## config.mk

```make
export PLATFORM = ihp-sg13g2
export DESIGN_NAME = mem_wb_stage
export DESIGN_NICKNAME = d
export VERILOG_FILES = /design/src/rtl/mem_wb_stage_pkg.sv /design/src/rtl/mem_wb_stage_load_align.sv /design/src/rtl/mem_wb_stage.sv
export SDC_FILE = /design/constraint.sdc
export NUM_CORES = 1
export LEC_CHECK = 0
export ABC_AREA = 1
export ABC_CLOCK_PERIOD_IN_PS = 1440
export BUFFER_PORTS_ARGS = -buffer_cell sg13g2_buf_2
export CORE_ASPECT_RATIO = 1.1
export CORE_UTILIZATION = 33
export DETAILED_ROUTE_END_ITERATION = 16
export GPL_TIMING_DRIVEN = 0
export SYNTH_ARGS = -nofsm -noshare
export SYNTH_HDL_FRONTEND = slang
export SYNTH_SLANG_ARGS = --single-unit
export TNS_END_PERCENT = 50
```

## constraint.sdc

```tcl
create_clock -name clk -period 1.44 [get_ports clk]
set_clock_uncertainty 0.15 [all_clocks]
set_input_delay 0.216 -clock clk [delete_from_list [all_inputs] [get_ports clk]]
set_output_delay 0.216 -clock clk [all_outputs]
set_load 0.01 [all_outputs]
```

## src/rtl/mem_wb_stage_pkg.sv

```systemverilog
`default_nettype none
// ============================================================================
// Module      : mem_wb_stage_pkg
// Description : Shared constants for the MEM->WB stage: reset/write levels,
//               bus widths, load-type codes and WB FSM state encodings.
// Revision    : 1.0 - initial release
// ============================================================================
package mem_wb_stage_pkg;

  localparam logic        RST_ENABLE   = 1'b1;
  localparam logic        WR_ENABLE    = 1'b1;
  localparam int          REG_BUS      = 32;
  localparam int          REG_ADDR_BUS = 5;
  localparam logic [31:0] ZERO_WORD    = 32'h0000_0000;

  // Load-type codes as presented by MEM; codes 5..7 are reserved (handled as LW)
  localparam logic [2:0] LD_LB  = 3'd0;
  localparam logic [2:0] LD_LBU = 3'd1;
  localparam logic [2:0] LD_LH  = 3'd2;
  localparam logic [2:0] LD_LHU = 3'd3;
  localparam logic [2:0] LD_LW  = 3'd4;

  // WB FSM state encoding
  localparam logic [0:0] WB_IDLE = 1'b0;
  localparam logic [0:0] WB_WAIT = 1'b1;

endpackage : mem_wb_stage_pkg
`default_nettype wire

```

## src/rtl/mem_wb_stage_load_align.sv

```systemverilog
`default_nettype none
// ============================================================================
// Module      : wb_load_align
// Description : Combinational load-data aligner. Selects the byte/halfword
//               lane from a raw memory word, sign/zero-extends it, and flags
//               misaligned halfword/word accesses.
// Revision    : 1.0 - initial release
// ============================================================================
module wb_load_align
  import mem_wb_stage_pkg::*;
#(
  parameter int DATA_W = REG_BUS
) (
  input  logic [2:0]        ld_type_i,
  input  logic [1:0]        addr_lo_i,
  input  logic [DATA_W-1:0] rdata_i,
  output logic [DATA_W-1:0] data_o,
  output logic              misalign_o
);

  logic [7:0]  w_byte;
  logic [15:0] w_half;

  // Byte lane is the full offset, halfword lane is offset bit 1
  assign w_byte = rdata_i[{addr_lo_i, 3'b000} +: 8];
  assign w_half = rdata_i[{addr_lo_i[1], 4'b0000} +: 16];

  // Extend the selected lane and check natural alignment
  always_comb begin
    data_o     = rdata_i;
    misalign_o = 1'b0;
    case (ld_type_i)
      LD_LB: begin
        data_o = {{(DATA_W-8){w_byte[7]}}, w_byte};
      end
      LD_LBU: begin
        data_o = {{(DATA_W-8){1'b0}}, w_byte};
      end
      LD_LH: begin
        data_o     = {{(DATA_W-16){w_half[15]}}, w_half};
        misalign_o = addr_lo_i[0];
      end
      LD_LHU: begin
        data_o     = {{(DATA_W-16){1'b0}}, w_half};
        misalign_o = addr_lo_i[0];
      end
      default: begin
        // LW and reserved codes: whole word, must be word aligned
        data_o     = rdata_i;
        misalign_o = (addr_lo_i != 2'b00);
      end
    endcase
  end

endmodule : wb_load_align
`default_nettype wire

```

## src/rtl/mem_wb_stage.sv

```systemverilog
`default_nettype none
// ============================================================================
// Module      : mem_wb_stage
// Description : MEM->WB pipeline stage and sole driver of the register-file
//               write port. Retires ALU results after one cycle, waits on a
//               variable-latency data memory for loads (stalling upstream),
//               aligns/extends load data and reports misalign/timeout errors.
//               Optional macro WB_PERF_CNT_EN adds retire/stall counters.
// Revision    : 1.0 - initial release
// ============================================================================
module mem_wb_stage
  import mem_wb_stage_pkg::*;
#(
  parameter int DATA_W  = REG_BUS,
  parameter int RADDR_W = REG_ADDR_BUS,
  parameter int LAT_MAX = 15
) (
  input  logic               clk,
  input  logic               rst,
  input  logic               flush,
  input  logic               mem_valid,
  input  logic               mem_we,
  input  logic [RADDR_W-1:0] mem_waddr,
  input  logic [DATA_W-1:0]  mem_wdata,
  input  logic               mem_is_load,
  input  logic [2:0]         mem_ld_type,
  input  logic [1:0]         mem_addr_lo,
  input  logic               dmem_rvalid,
  input  logic [DATA_W-1:0]  dmem_rdata,
  output logic               stall_req,
  output logic               wb_we,
  output logic [RADDR_W-1:0] wb_waddr,
  output logic [DATA_W-1:0]  wb_wdata,
  output logic               wb_retire,
  output logic               wb_err
`ifdef WB_PERF_CNT_EN
  ,
  output logic [31:0]        perf_retired,
  output logic [31:0]        perf_stall
`endif
);

  localparam int CNT_W = (LAT_MAX < 2) ? 1 : $clog2(LAT_MAX + 1);

  logic [0:0]         state_q, state_d;
  logic [CNT_W-1:0]   cnt_q, cnt_d;

  logic               ld_we_q;
  logic [RADDR_W-1:0] ld_waddr_q;
  logic [2:0]         ld_type_q;
  logic [1:0]         ld_addr_lo_q;
  logic               w_capture;

  logic               wb_we_q, wb_we_d;
  logic [RADDR_W-1:0] wb_waddr_q, wb_waddr_d;
  logic [DATA_W-1:0]  wb_wdata_q, wb_wdata_d;
  logic               wb_retire_q, wb_retire_d;
  logic               wb_err_q, wb_err_d;

  logic [2:0]         w_al_type;
  logic [1:0]         w_al_lo;
  logic [DATA_W-1:0]  w_ld_data;
  logic               w_misalign;
  logic               w_timeout;

  // In WAIT the aligner works on the captured load, in IDLE on MEM directly
  assign w_al_type = (state_q == WB_WAIT) ? ld_type_q    : mem_ld_type;
  assign w_al_lo   = (state_q == WB_WAIT) ? ld_addr_lo_q : mem_addr_lo;

  wb_load_align #(
    .DATA_W (DATA_W)
  ) u_align (
    .ld_type_i  (w_al_type),
    .addr_lo_i  (w_al_lo),
    .rdata_i    (dmem_rdata),
    .data_o     (w_ld_data),
    .misalign_o (w_misalign)
  );

  // Timeout fires in the WAIT cycle where the counter would reach LAT_MAX
  assign w_timeout = (state_q == WB_WAIT) && !dmem_rvalid &&
                     (cnt_q == CNT_W'(LAT_MAX - 1));

  // FSM state register
  always_ff @(posedge clk) begin
    if (rst == RST_ENABLE) state_q <= WB_IDLE;
    else                   state_q <= state_d;
  end

  // FSM next state: enter WAIT on an aligned load without same-cycle data
  always_comb begin
    state_d = state_q;
    case (state_q)
      WB_IDLE: begin
        if (mem_valid && mem_is_load && !w_misalign && !dmem_rvalid)
          state_d = WB_WAIT;
      end
      WB_WAIT: begin
        if (dmem_rvalid || w_timeout) state_d = WB_IDLE;
      end
      default: state_d = WB_IDLE;
    endcase
    if (flush) state_d = WB_IDLE;
  end

  // FSM outputs: stall, write-port next values, counter and capture strobe
  always_comb begin
    stall_req   = 1'b0;
    w_capture   = 1'b0;
    cnt_d       = cnt_q;
    wb_we_d     = 1'b0;
    wb_retire_d = 1'b0;
    wb_err_d    = 1'b0;
    wb_waddr_d  = wb_waddr_q;
    wb_wdata_d  = wb_wdata_q;
    if (flush) begin
      cnt_d = '0;
    end else begin
      case (state_q)
        WB_IDLE: begin
          if (mem_valid) begin
            if (!mem_is_load) begin
              wb_retire_d = 1'b1;
              wb_we_d     = (mem_we == WR_ENABLE) && (mem_waddr != '0);
              wb_waddr_d  = mem_waddr;
              wb_wdata_d  = mem_wdata;
            end else if (w_misalign) begin
              wb_err_d = 1'b1;
            end else if (dmem_rvalid) begin
              wb_retire_d = 1'b1;
              wb_we_d     = (mem_we == WR_ENABLE) && (mem_waddr != '0);
              wb_waddr_d  = mem_waddr;
              wb_wdata_d  = w_ld_data;
            end else begin
              stall_req = 1'b1;
              w_capture = 1'b1;
              cnt_d     = '0;
            end
          end
        end
        WB_WAIT: begin
          if (dmem_rvalid) begin
            wb_retire_d = 1'b1;
            wb_we_d     = ld_we_q && (ld_waddr_q != '0);
            wb_waddr_d  = ld_waddr_q;
            wb_wdata_d  = w_ld_data;
            cnt_d       = '0;
          end else if (w_timeout) begin
            stall_req = 1'b1;
            wb_err_d  = 1'b1;
            cnt_d     = '0;
          end else begin
            stall_req = 1'b1;
            cnt_d     = cnt_q + CNT_W'(1);
          end
        end
        default: cnt_d = '0;
      endcase
    end
  end

  // Write-port registers; pulses self-clear, address/data hold when idle
  always_ff @(posedge clk) begin
    if (rst == RST_ENABLE) begin
      cnt_q       <= '0;
      wb_we_q     <= 1'b0;
      wb_waddr_q  <= '0;
      wb_wdata_q  <= ZERO_WORD[DATA_W-1:0];
      wb_retire_q <= 1'b0;
      wb_err_q    <= 1'b0;
    end else begin
      cnt_q       <= cnt_d;
      wb_we_q     <= wb_we_d;
      wb_waddr_q  <= wb_waddr_d;
      wb_wdata_q  <= wb_wdata_d;
      wb_retire_q <= wb_retire_d;
      wb_err_q    <= wb_err_d;
    end
  end

  // Capture the pending load's destination and format when entering WAIT
  always_ff @(posedge clk) begin
    if (rst == RST_ENABLE) begin
      ld_we_q      <= 1'b0;
      ld_waddr_q   <= '0;
      ld_type_q    <= LD_LW;
      ld_addr_lo_q <= 2'b00;
    end else if (w_capture) begin
      ld_we_q      <= mem_we;
      ld_waddr_q   <= mem_waddr;
      ld_type_q    <= mem_ld_type;
      ld_addr_lo_q <= mem_addr_lo;
    end
  end

  assign wb_we     = wb_we_q;
  assign wb_waddr  = wb_waddr_q;
  assign wb_wdata  = wb_wdata_q;
  assign wb_retire = wb_retire_q;
  assign wb_err    = wb_err_q;

`ifdef WB_PERF_CNT_EN
  logic [31:0] perf_retired_q;
  logic [31:0] perf_stall_q;

  // Free-running wrap-around counters of retirements and stall cycles
  always_ff @(posedge clk) begin
    if (rst == RST_ENABLE) begin
      perf_retired_q <= '0;
      perf_stall_q   <= '0;
    end else begin
      if (wb_retire_q) perf_retired_q <= perf_retired_q + 32'd1;
      if (stall_req)   perf_stall_q   <= perf_stall_q + 32'd1;
    end
  end

  assign perf_retired = perf_retired_q;
  assign perf_stall   = perf_stall_q;
`endif

endmodule : mem_wb_stage
`default_nettype wire

```

==> metrics.yaml, run 1 <==
grt_use_total: 0.0844
synth.cell_area_sq_um: 6910
fmax_mhz: 578
avgSynthCellArea_sq_um: 13.1
drive_gt1_frac: 0.309
min_from: "rst"
hold_path.class: "input pin to flop"
wirelength_microns: 20100
drtIter0Drc: 298
first_pass_iters: 4
wl_metal3_microns: 8810
setup_ws_ns: -0.291
hold_slack_ns: 0.0258
layout_commonest_cell: "buf_2"
synth_cell_types: 32
hold_viol: 0
crit_top_cell: "nand2_2"
finalSetupViolCount: 54
area_growth_pct: 40.9
layoutNonFillerInstCount: 793
yosysWarnings: 1
critPathKind: "flop to flop"
via_count: 4293
clock_latency_ns: 0.18
synth_compound_area_frac: 0.188
path_buf_inv: 6
io_buffers: 119
htree_levels: 3
fp.coreArea_sq_um: 20200
p_leak_nw: 714
clkSinkCount: 56
violations: "negative setup slack"
drv_fanout: 0
post_drt_wl_per_cell_microns: 25.3
antenna_found_initial: 0
slowest_delay_ns: 0.26
post-route-min-period_ns: 1.73
worst-r2r-cell-count: 16
rsz0062_at_grt: "true"
final_cell_mix: "buf_2 (140), nand2_1 (75), buf_1 (66)"
io_pins: 122
final-seq-area_sq_um: 2750
cp.required_ns: 1.35
fp.dieH_microns: 187
tap_cells: 0
synth_xor_area_frac: 0.00630
rows: 39
cts_hold_buf: 0
crit_chain: "nand2_2 -> o21ai_1 -> buf_4 -> buf_1 -> buf_2 -> a21oi_1 -> nand2_1 -> nand3_1 -> buf_4 -> nand2_2 -> nand2_2 -> buf_8 -> buf_16 -> nand3_1 -> nand2_2 -> a21oi_2"
synth-seq-cells: 56
final_nets: 869
dp_hpwl_microns: 16100
drt-vias-per-instance: 5.41
synth_comb_area_leader: "simple AND/OR/NAND/NOR gates"
whs_path_depth: 2
metal4WireLength_microns: 1380
die_w_microns: 173
grt_max_degree: 9
die-area_sq_um: 32300
critPathTopFamily: "buffers and inverters"
cts_tree: "done"
synthMuxAreaShare: 0
clockBufferDepth: 2
antenna_left: 0
start_util: 0.342
wl_metal2_microns: 9870
diodes: 0
grt_pass1_wl_microns: 30400
grt_overflow_total: 0
critPathMaxFanout: 8
powerDensity_nw_per_um2: 398
crit_start: "state_q$_SDFF_PP0_"
fillers: 1247
reg2reg_from: "state_q$_SDFF_PP0_"
clockRootBuffer: "buf_8"
end_kind: "flop"
max_cap_viol_count: 0
cp.depth: 16
multiInputGateArea_sq_um: 3420
timing_worst_slew_pin_value_ns: 0.313
place_congestion: 0.589
slowest_stage: "dfrbpq_2"
tns_ns: -11.79
synth-seq-area-share: 0.397
startpoint_type: "flop"
period_share: 1.20
regToRegSetupSlack_ns: -0.29
max_slew_margin: 0.875
cts_buffers: 9
grt_pass1_vias: 4419
clk_pin_slew_ns: 0.03
synth_cells: 527
drc: 0
dominantRegCellSynth: "dfrbpq_1"
status: "finished, violations left"
dp_cells: 734
ir_drop_mv: 4.19
yosys.area_share.simple: 0.291
cp.arrival_ns: 1.64
slew_viol_final: 0
-- power by group --
| part | internal (W) | switching [W] |
|---|---|---|
| registers | 0.00220 | 0.0000303 |
| clock network | 0.000516 | 0.000407 |
| logic | 0.000339 | 0.000384 |
| total | 0.00306 | 0.000821 |
-- through the flow --
step	utilization	setup slack (ns)	cell area, sq um	total power (W)
6_report	0.481	-0.291	9740	0.00388
5_1_grt	0.481	-0.366	9740	0.00403
4_1_cts	0.475	-0.260	9620	0.00388
3_5_place_dp	0.427	-0.804	8630	0.00285
3_3_place_gp	0.415	-0.220	8400	0.00281
2_1_floorplan	-	0.0194	7320	0.00259
-- cells by family (layout without fill, tap and decap cells) --
group,Yosys count,count (layout)
and+or+nand+nor,233,233
AOI/OAI and AO/OA,133,133
buffers and inverters,101,312
xor gates and xnor gates,3,3
DFF,56,56
other,1,56
-- layout make-up --
class                      count  area share
tie                           56      0.0417
buffer                        29      0.0455
multi-input combinational    369       0.351
inverter                      69      0.0423
sequential                    56       0.282
timing repair buffer         198       0.211
clock buffer                  16      0.0270
-- flip-flops by register name, indices dropped and copies added, names as in the netlist --
register	flops
wb_wdata	32
ld_waddr_q	5
wb_waddr	5
cnt_q	4
ld_type_q	3
ld_addr_lo_q	2
ld_we_q	1
state_q	1
wb_err	1
wb_retire	1
wb_we	1
-- cell usage after synthesis, types with 5 or more instances --
cell type | n | share of area
nand2_1 | 79 | 0.083
inv_1 | 63 | 0.050
o21ai_1 | 61 | 0.080
dfrbpq_1 | 56 | 0.40
nor2_1 | 48 | 0.050
a21oi_1 | 42 | 0.055
nand3_1 | 40 | 0.052
a22oi_1 | 20 | 0.031
nand2_2 | 19 | 0.030
buf_1 | 14 | 0.015
nand2b_1 | 11 | 0.014
a21oi_2 | 10 | 0.021
buf_2 | 8 | 0.010
nand4_1 | 6 | 0.0094
nor2_2 | 6 | 0.0094
nor3_1 | 5 | 0.0066
-- worst paths after layout --
path	end
setup / recovery	wb_wdata[17]$_SDFFE_PP0P_
hold / removal	wb_waddr[1]$_SDFFE_PP0P_
setup reg to reg	wb_wdata[17]$_SDFFE_PP0P_
hold reg to reg	ld_addr_lo_q[0]$_SDFFE_PP0P_
-- routing by layer --
layer / vias to the layer above / track usage / part of all wire
Metal4: 0 / 0.00419 / 0.069
Metal3: 158 / 0.130 / 0.44
Metal2: 1891 / 0.216 / 0.49
Metal5: - / 0 / 0
Metal1: 2244 / - / -
-- worst reg2reg max path: stages, from the launching register on --
cell	delay, ns
dfrbpq_2	0.26
nand2_2	0.07
o21ai_1	0.05
buf_4	0.13
buf_1	0.07
buf_2	0.08
a21oi_1	0.04
nand2_1	0.06
nand3_1	0.13
buf_4	0.11
nand2_2	0.04
nand2_2	0.08
buf_8	0.10
buf_16	0.07
nand3_1	0.06
nand2_2	0.06
a21oi_2	0.06
-- what timing repair did --
action,CTS,global route
gates resized for setup,77,22
setup endpoints to repair,56,56
endpoints found under the hold margin,0,0
pin swaps,36,20
setup buffers,43,9
No activity file was read; power rests on OpenSTA's default activity.
==> inputs of run 2 (changes only) <==
==> constraint.sdc (replaced) <==
create_clock -name clk -period 1.44 [get_ports clk]
set_clock_uncertainty 0.15 [all_clocks]
set_input_delay 0.144 -clock clk [delete_from_list [all_inputs] [get_ports clk]]
set_output_delay 0.144 -clock clk [all_outputs]
set_load 0.01 [all_outputs]
==> run 2 against run 1 <==
The flow still finishes with violations (negative setup slack). Critical path depth unchanged. Hold slack got worse by 0.0029 ns. Flip-flop and latch count unchanged. Critical path type unchanged. Critical endpoint is now wb_wdata[8]$_SDFFE_PP0P_. Global-route usage increased by 0.055 points. Fmax increased by 3.2%. Core utilization increased by 0.34 points. Register-to-register slack improved by 0.05 ns.
==> metrics.yaml, run 2 (same netlist as run 1, synthesis figures left out) <==
die-area_sq_um: 32300
cp.required_ns: 1.36
drt-vias-per-instance: 5.44
reg2reg_from: "state_q$_SDFF_PP0_"
fp.coreArea_sq_um: 20200
fp.dieH_microns: 187
via_count: 4359
status: "finished, violations left"
diodes: 0
critPathKind: "flop to flop"
io_pins: 122
timing_worst_slew_pin_value_ns: 0.314
drc: 0
start_util: 0.342
grt_use_total: 0.0850
first_pass_iters: 5
wirelength_microns: 20300
hold_end: "wb_err$_SDFF_PP0_"
io_buffers: 119
slew_viol_final: 0
grt_overflow_total: 0
rsz0062_at_grt: "true"
tns_ns: -10.19
max_cap_viol_count: 0
htree_levels: 3
hold_viol: 0
ir_drop_mv: 5.04
grt_pass1_vias: 4466
violations: "negative setup slack"
finalSetupViolCount: 55
place_congestion: 0.589
antenna_found_initial: 0
slowest_stage: "dfrbpq_2"
antenna_left: 0
slowest_delay_ns: 0.26
period_share: 1.16
grt_pass1_wl_microns: 30600
layout_commonest_cell: "buf_2"
cts_tree: "done"
tap_cells: 0
drive_gt1_frac: 0.306
clkSinkCount: 56
area_growth_pct: 41.9
cp.arrival_ns: 1.59
clockBufferDepth: 2
powerDensity_nw_per_um2: 397
post-route-min-period_ns: 1.68
hold_path.class: "input pin to flop"
regToRegSetupSlack_ns: -0.24
cts_buffers: 9
rows: 39
die_w_microns: 173
clk_pin_slew_ns: 0.04
largest_register_ffs: 32
crit_chain: "nand2_2 -> o21ai_1 -> buf_4 -> inv_4 -> nand2_2 -> nand3_1 -> buf_4 -> nor2b_2 -> nand2_2 -> nand2_2 -> nor2_2 -> buf_8 -> buf_16 -> buf_16 -> o21ai_1 -> nor2_1"
startpoint_type: "flop"
critPathMaxFanout: 8
clock_latency_ns: 0.18
whs_path_depth: 3
drv_fanout: 0
min_from: "mem_valid"
fmax_mhz: 596
grt_max_degree: 9
clockRootBuffer: "buf_8"
end_kind: "flop"
drtIter0Drc: 320
final_nets: 877
crit_top_cell: "nand2_2"
post_drt_wl_per_cell_microns: 25.4
max_slew_margin: 0.875
reg2reg_to: "wb_wdata[8]$_SDFFE_PP0P_"
final_cell_mix: "buf_2 (135), buf_1 (76), nand2_1 (74)"
p_leak_nw: 710
dp_hpwl_microns: 16100
setup_ws_ns: -0.237
worst-r2r-cell-count: 16
utilization: 0.485
-- run 2: cell count changes in the layout (fill, tap and decap cells not counted), sizes merged --
cell and change:
buf +7, dlygate4sd3 +1
-- run 2: worst max-delay path: cells and delay by family, from the launching register on --
family / cells / cell delay, ns
DFF: 1 / 0.26
and+or+nand+nor: 8 / 0.50
AOI/OAI and AO/OA: 2 / 0.14
buffers and inverters: 6 / 0.50
-- run 2: layout make-up --
| type | count | area [sq um] |
|---|---|---|
| Multi-Input combinational cell | 369 | 3430 |
| Inverter | 69 | 415 |
| Timing Repair Buffer | 206 | 2110 |
| Clock buffer | 16 | 263 |
| Buffer | 29 | 434 |
| Tie cell | 56 | 406 |
| Sequential cell | 56 | 2750 |
| Fill cell | 1251 | 10400 |
-- run 2: what timing repair did --
action                                  CTS  global route
endpoints found under the setup margin   56            56
setup buffers                            49            11
endpoints found under the hold margin     1             0
hold buffers                              1             0
pin swaps                                39            26
resized for setup                        79            20
-- run 2: worst max path at each step --
stage / startpoint / end / slack [ns] / depth (start not counted)
5_1_grt: state_q$_SDFF_PP0_ / wb_wdata[10]$_SDFFE_PP0P_ / -0.34 / 16
4_1_cts: state_q$_SDFF_PP0_ / wb_wdata[10]$_SDFFE_PP0P_ / -0.26 / 15
3_5_place_dp: state_q$_SDFF_PP0_ / wb_wdata[2]$_SDFFE_PP0P_ / -0.80 / 17
2_1_floorplan: state_q$_SDFF_PP0_ / wb_waddr[2]$_SDFFE_PP0P_ / 0.02 / 16
6_report: state_q$_SDFF_PP0_ / wb_wdata[8]$_SDFFE_PP0P_ / -0.24 / 16
3_3_place_gp: state_q$_SDFF_PP0_ / wb_waddr[2]$_SDFFE_PP0P_ / -0.19 / 15
-- run 2: power breakdown --
| part | internal, W | switching (W) | total (W) |
|---|---|---|---|
| sequential | 0.00220 | 0.0000304 | 0.00223 |
| clock | 0.000516 | 0.000412 | 0.000928 |
| combinational | 0.000340 | 0.000389 | 0.000729 |
-- run 2: routing by layer --
layer	GRT usage	routed length, microns	vias to the layer above
Metal5	0	0	-
Metal1	-	-	2262
Metal2	0.215	10300	1942
Metal3	0.131	8910	155
Metal4	0.00563	1100	0
-- run 2: per-stage QoR --
step	power, W	setup slack [ns]	instances	hold slack [ns]	instance area (sq um)
4_1_cts	0.00389	-0.260	794	0.00180	9680
3_3_place_gp	0.00281	-0.191	701	0.125	8400
2_1_floorplan	0.00259	0.0194	582	0.103	7320
5_1_grt	0.00404	-0.336	801	0.0130	9810
3_5_place_dp	0.00285	-0.804	734	0.132	8630
6_report	0.00389	-0.237	801	0.0228	9810
==> inputs of run 3 (changes only) <==
- BUFFER_PORTS_ARGS: -buffer_cell sg13g2_buf_2 -> -buffer_cell sg13g2_buf_4
- SETUP_SLACK_MARGIN: unset -> 0.4
==> run 3 against run 2 <==
The flow still finishes with violations (negative setup slack). Critical path depth rose by 4. Clock power is essentially flat. Hold slack better by 0.0062 ns. Combinational power is 8.1% higher. First-iteration DRC count rose by 9.1%. Flip-flop and latch count stayed put. Power up 1.6%. Sequential power hardly changed. Design area is 6.1% higher. Worst setup slack got worse by 0.21 ns. Cell count decreased by 0.87%. Critical endpoint is now wb_err$_SDFF_PP0_. Largest power group unchanged. Highest routed layer unchanged.
==> metrics.yaml, run 3 (same netlist as run 1, synthesis figures left out) <==
utilization: 0.514
p_int_w: 0.00312
layout_commonest_cell: "buf_4"
wirelength_microns: 20300
cp.required_ns: 1.34
grt_pass1_vias: 4368
ir_drop_mv: 5.89
final_nets: 870
grt_max_degree: 9
clkSinkCount: 56
min_from: "mem_ld_type[0]"
grt_use_total: 0.0843
power_frac_seq: 0.566
wl_metal2_microns: 10800
hold_path.class: "input pin to flop"
die_w_microns: 173
design_area_sq_um: 10400
max_cap_viol_count: 0
drt-vias-per-instance: 5.38
slew_viol_final: 0
grt_pass1_wl_microns: 30600
startpoint_type: "flop"
regToRegSetupSlack_ns: -0.45
layoutNonFillerInstCount: 794
post_drt_wl_per_cell_microns: 25.6
timing_worst_slew_pin_value_ns: 0.338
max_slew_margin: 0.865
cts_tree: "done"
grt_overflow_total: 0
post-route-min-period_ns: 1.89
p_comb_frac: 0.199
totalPowerFinal_w: 0.00395
fp.coreArea_sq_um: 20200
cts_buffers: 9
drv_fanout: 0
diodes: 0
fp.dieH_microns: 187
dp_slack_ns: -0.818
cp.arrival_ns: 1.79
rsz0062_at_grt: "true"
start_util: 0.342
final_cell_mix: "buf_4 (130), nand2_1 (75), buf_1 (69)"
p_leak_nw: 683
whs_path_depth: 3
clockRootBuffer: "buf_8"
io_pins: 122
reg2reg_from: "state_q$_SDFF_PP0_"
dp_cells: 734
period_share: 1.31
violations: "negative setup slack"
metal4WireLength_microns: 832
drc: 0
setup_ws_ns: -0.446
clk_pin_slew_ns: 0.03
via_count: 4274
fmax_mhz: 530
critPathKind: "flop to flop"
tap_cells: 0
clockBufferDepth: 2
die-area_sq_um: 32300
first_pass_iters: 4
hold_viol: 0
wl_metal3_microns: 8710
status: "finished, violations left"
hold_end: "ld_type_q[0]$_SDFFE_PP0P_"
fillers: 1242
end_kind: "flop"
sw_frac_of_total: 0.210
io_buffers: 119
p_switching_w: 0.000831
drive_gt1_frac: 0.307
clock_latency_ns: 0.18
placed_cell_area_sq_um: 9320
antenna_left: 0
reg2reg_to: "wb_err$_SDFF_PP0_"
antenna_found_initial: 0
critPathMaxFanout: 7
htree_levels: 3
powerDensity_nw_per_um2: 380
dp_hpwl_microns: 16400
clockPowerShare: 0.234
largest_register_ffs: 32
area_growth_pct: 50.5
drtIter0Drc: 349
rows: 39
finalSetupViolCount: 55
place_congestion: 0.590
worst-r2r-cell-count: 20
run 3: changes by cell type in the layout (fill, tap and decap cells not counted), sizes merged:
cell	delta
buf	-8
dlygate4sd3	+1
run 3: power by group through the flow:
stage / registers (W) / clock network [W] / logic, W
final: 0.00224 / 0.000926 / 0.000788
after global routing: 0.00224 / 0.00100 / 0.000857
after CTS: 0.00224 / 0.000953 / 0.000764
after detailed placement: 0.00226 / 0 / 0.000677
after global placement: 0.00226 / 0 / 0.000643
after floorplan: 0.00226 / 0 / 0.000329
run 3: final cells by class:
| type | instances | area (sq um) | area share |
|---|---|---|---|
| Multi-Input combinational cell | 369 | 3440 | 0.330 |
| Timing Repair Buffer | 196 | 2690 | 0.258 |
| Buffer | 32 | 448 | 0.0431 |
| Inverter | 69 | 415 | 0.0399 |
| Sequential cell | 56 | 2750 | 0.264 |
| Tie cell | 56 | 406 | 0.0391 |
| Clock buffer | 16 | 263 | 0.0253 |
run 3: what timing repair did:
action	in CTS	in global routing
gates resized for setup	63	13
hold endpoints to repair	2	0
pin swaps	19	12
setup buffers	35	7
hold buffers	2	0
setup endpoints to repair	57	57
run 3: through the flow:
step	hold WS, ns	setup TNS (ns)
after global placement	0.125	-6.20
after global routing	0.0165	-21.41
after CTS	0.0187	-11.80
after floorplan	0.103	0
after detailed placement	0.132	-30.00
final	0.0290	-17.49
run 3: worst max-delay path: stages, from the launching register on:
cell      delay [ns]
dfrbpq_2        0.20
buf_16          0.09
buf_16          0.07
buf_16          0.07
nand2b_2        0.03
nand2_2         0.07
nand2_2         0.05
nand3_1         0.15
nor2b_2         0.10
nand2_2         0.07
buf_1           0.08
buf_1           0.06
buf_1           0.07
buf_1           0.07
buf_1           0.07
buf_1           0.07
buf_1           0.07
buf_2           0.09
inv_4           0.03
nand2_2         0.04
a21oi_2         0.06
run 3: how the worst max path moves through the flow:
stage / cells after the start / startpoint / endpoint
after floorplan: 15 / state_q$_SDFF_PP0_ / wb_waddr[3]$_SDFFE_PP0P_
after global placement: 14 / state_q$_SDFF_PP0_ / wb_wdata[12]$_SDFFE_PP0P_
after detailed placement: 17 / state_q$_SDFF_PP0_ / wb_wdata[1]$_SDFFE_PP0P_
after CTS: 17 / state_q$_SDFF_PP0_ / wb_wdata[2]$_SDFFE_PP0P_
after global routing: 20 / state_q$_SDFF_PP0_ / wb_err$_SDFF_PP0_
final: 20 / state_q$_SDFF_PP0_ / wb_err$_SDFF_PP0_
run 3: layer usage:
metal | share of wire | track usage | vias to the layer above
Metal1 | - | - | 2251
Metal2 | 0.53 | 0.215 | 1897
Metal3 | 0.43 | 0.129 | 126
Metal4 | 0.041 | 0.00592 | 0
Metal5 | 0 | 0 | -
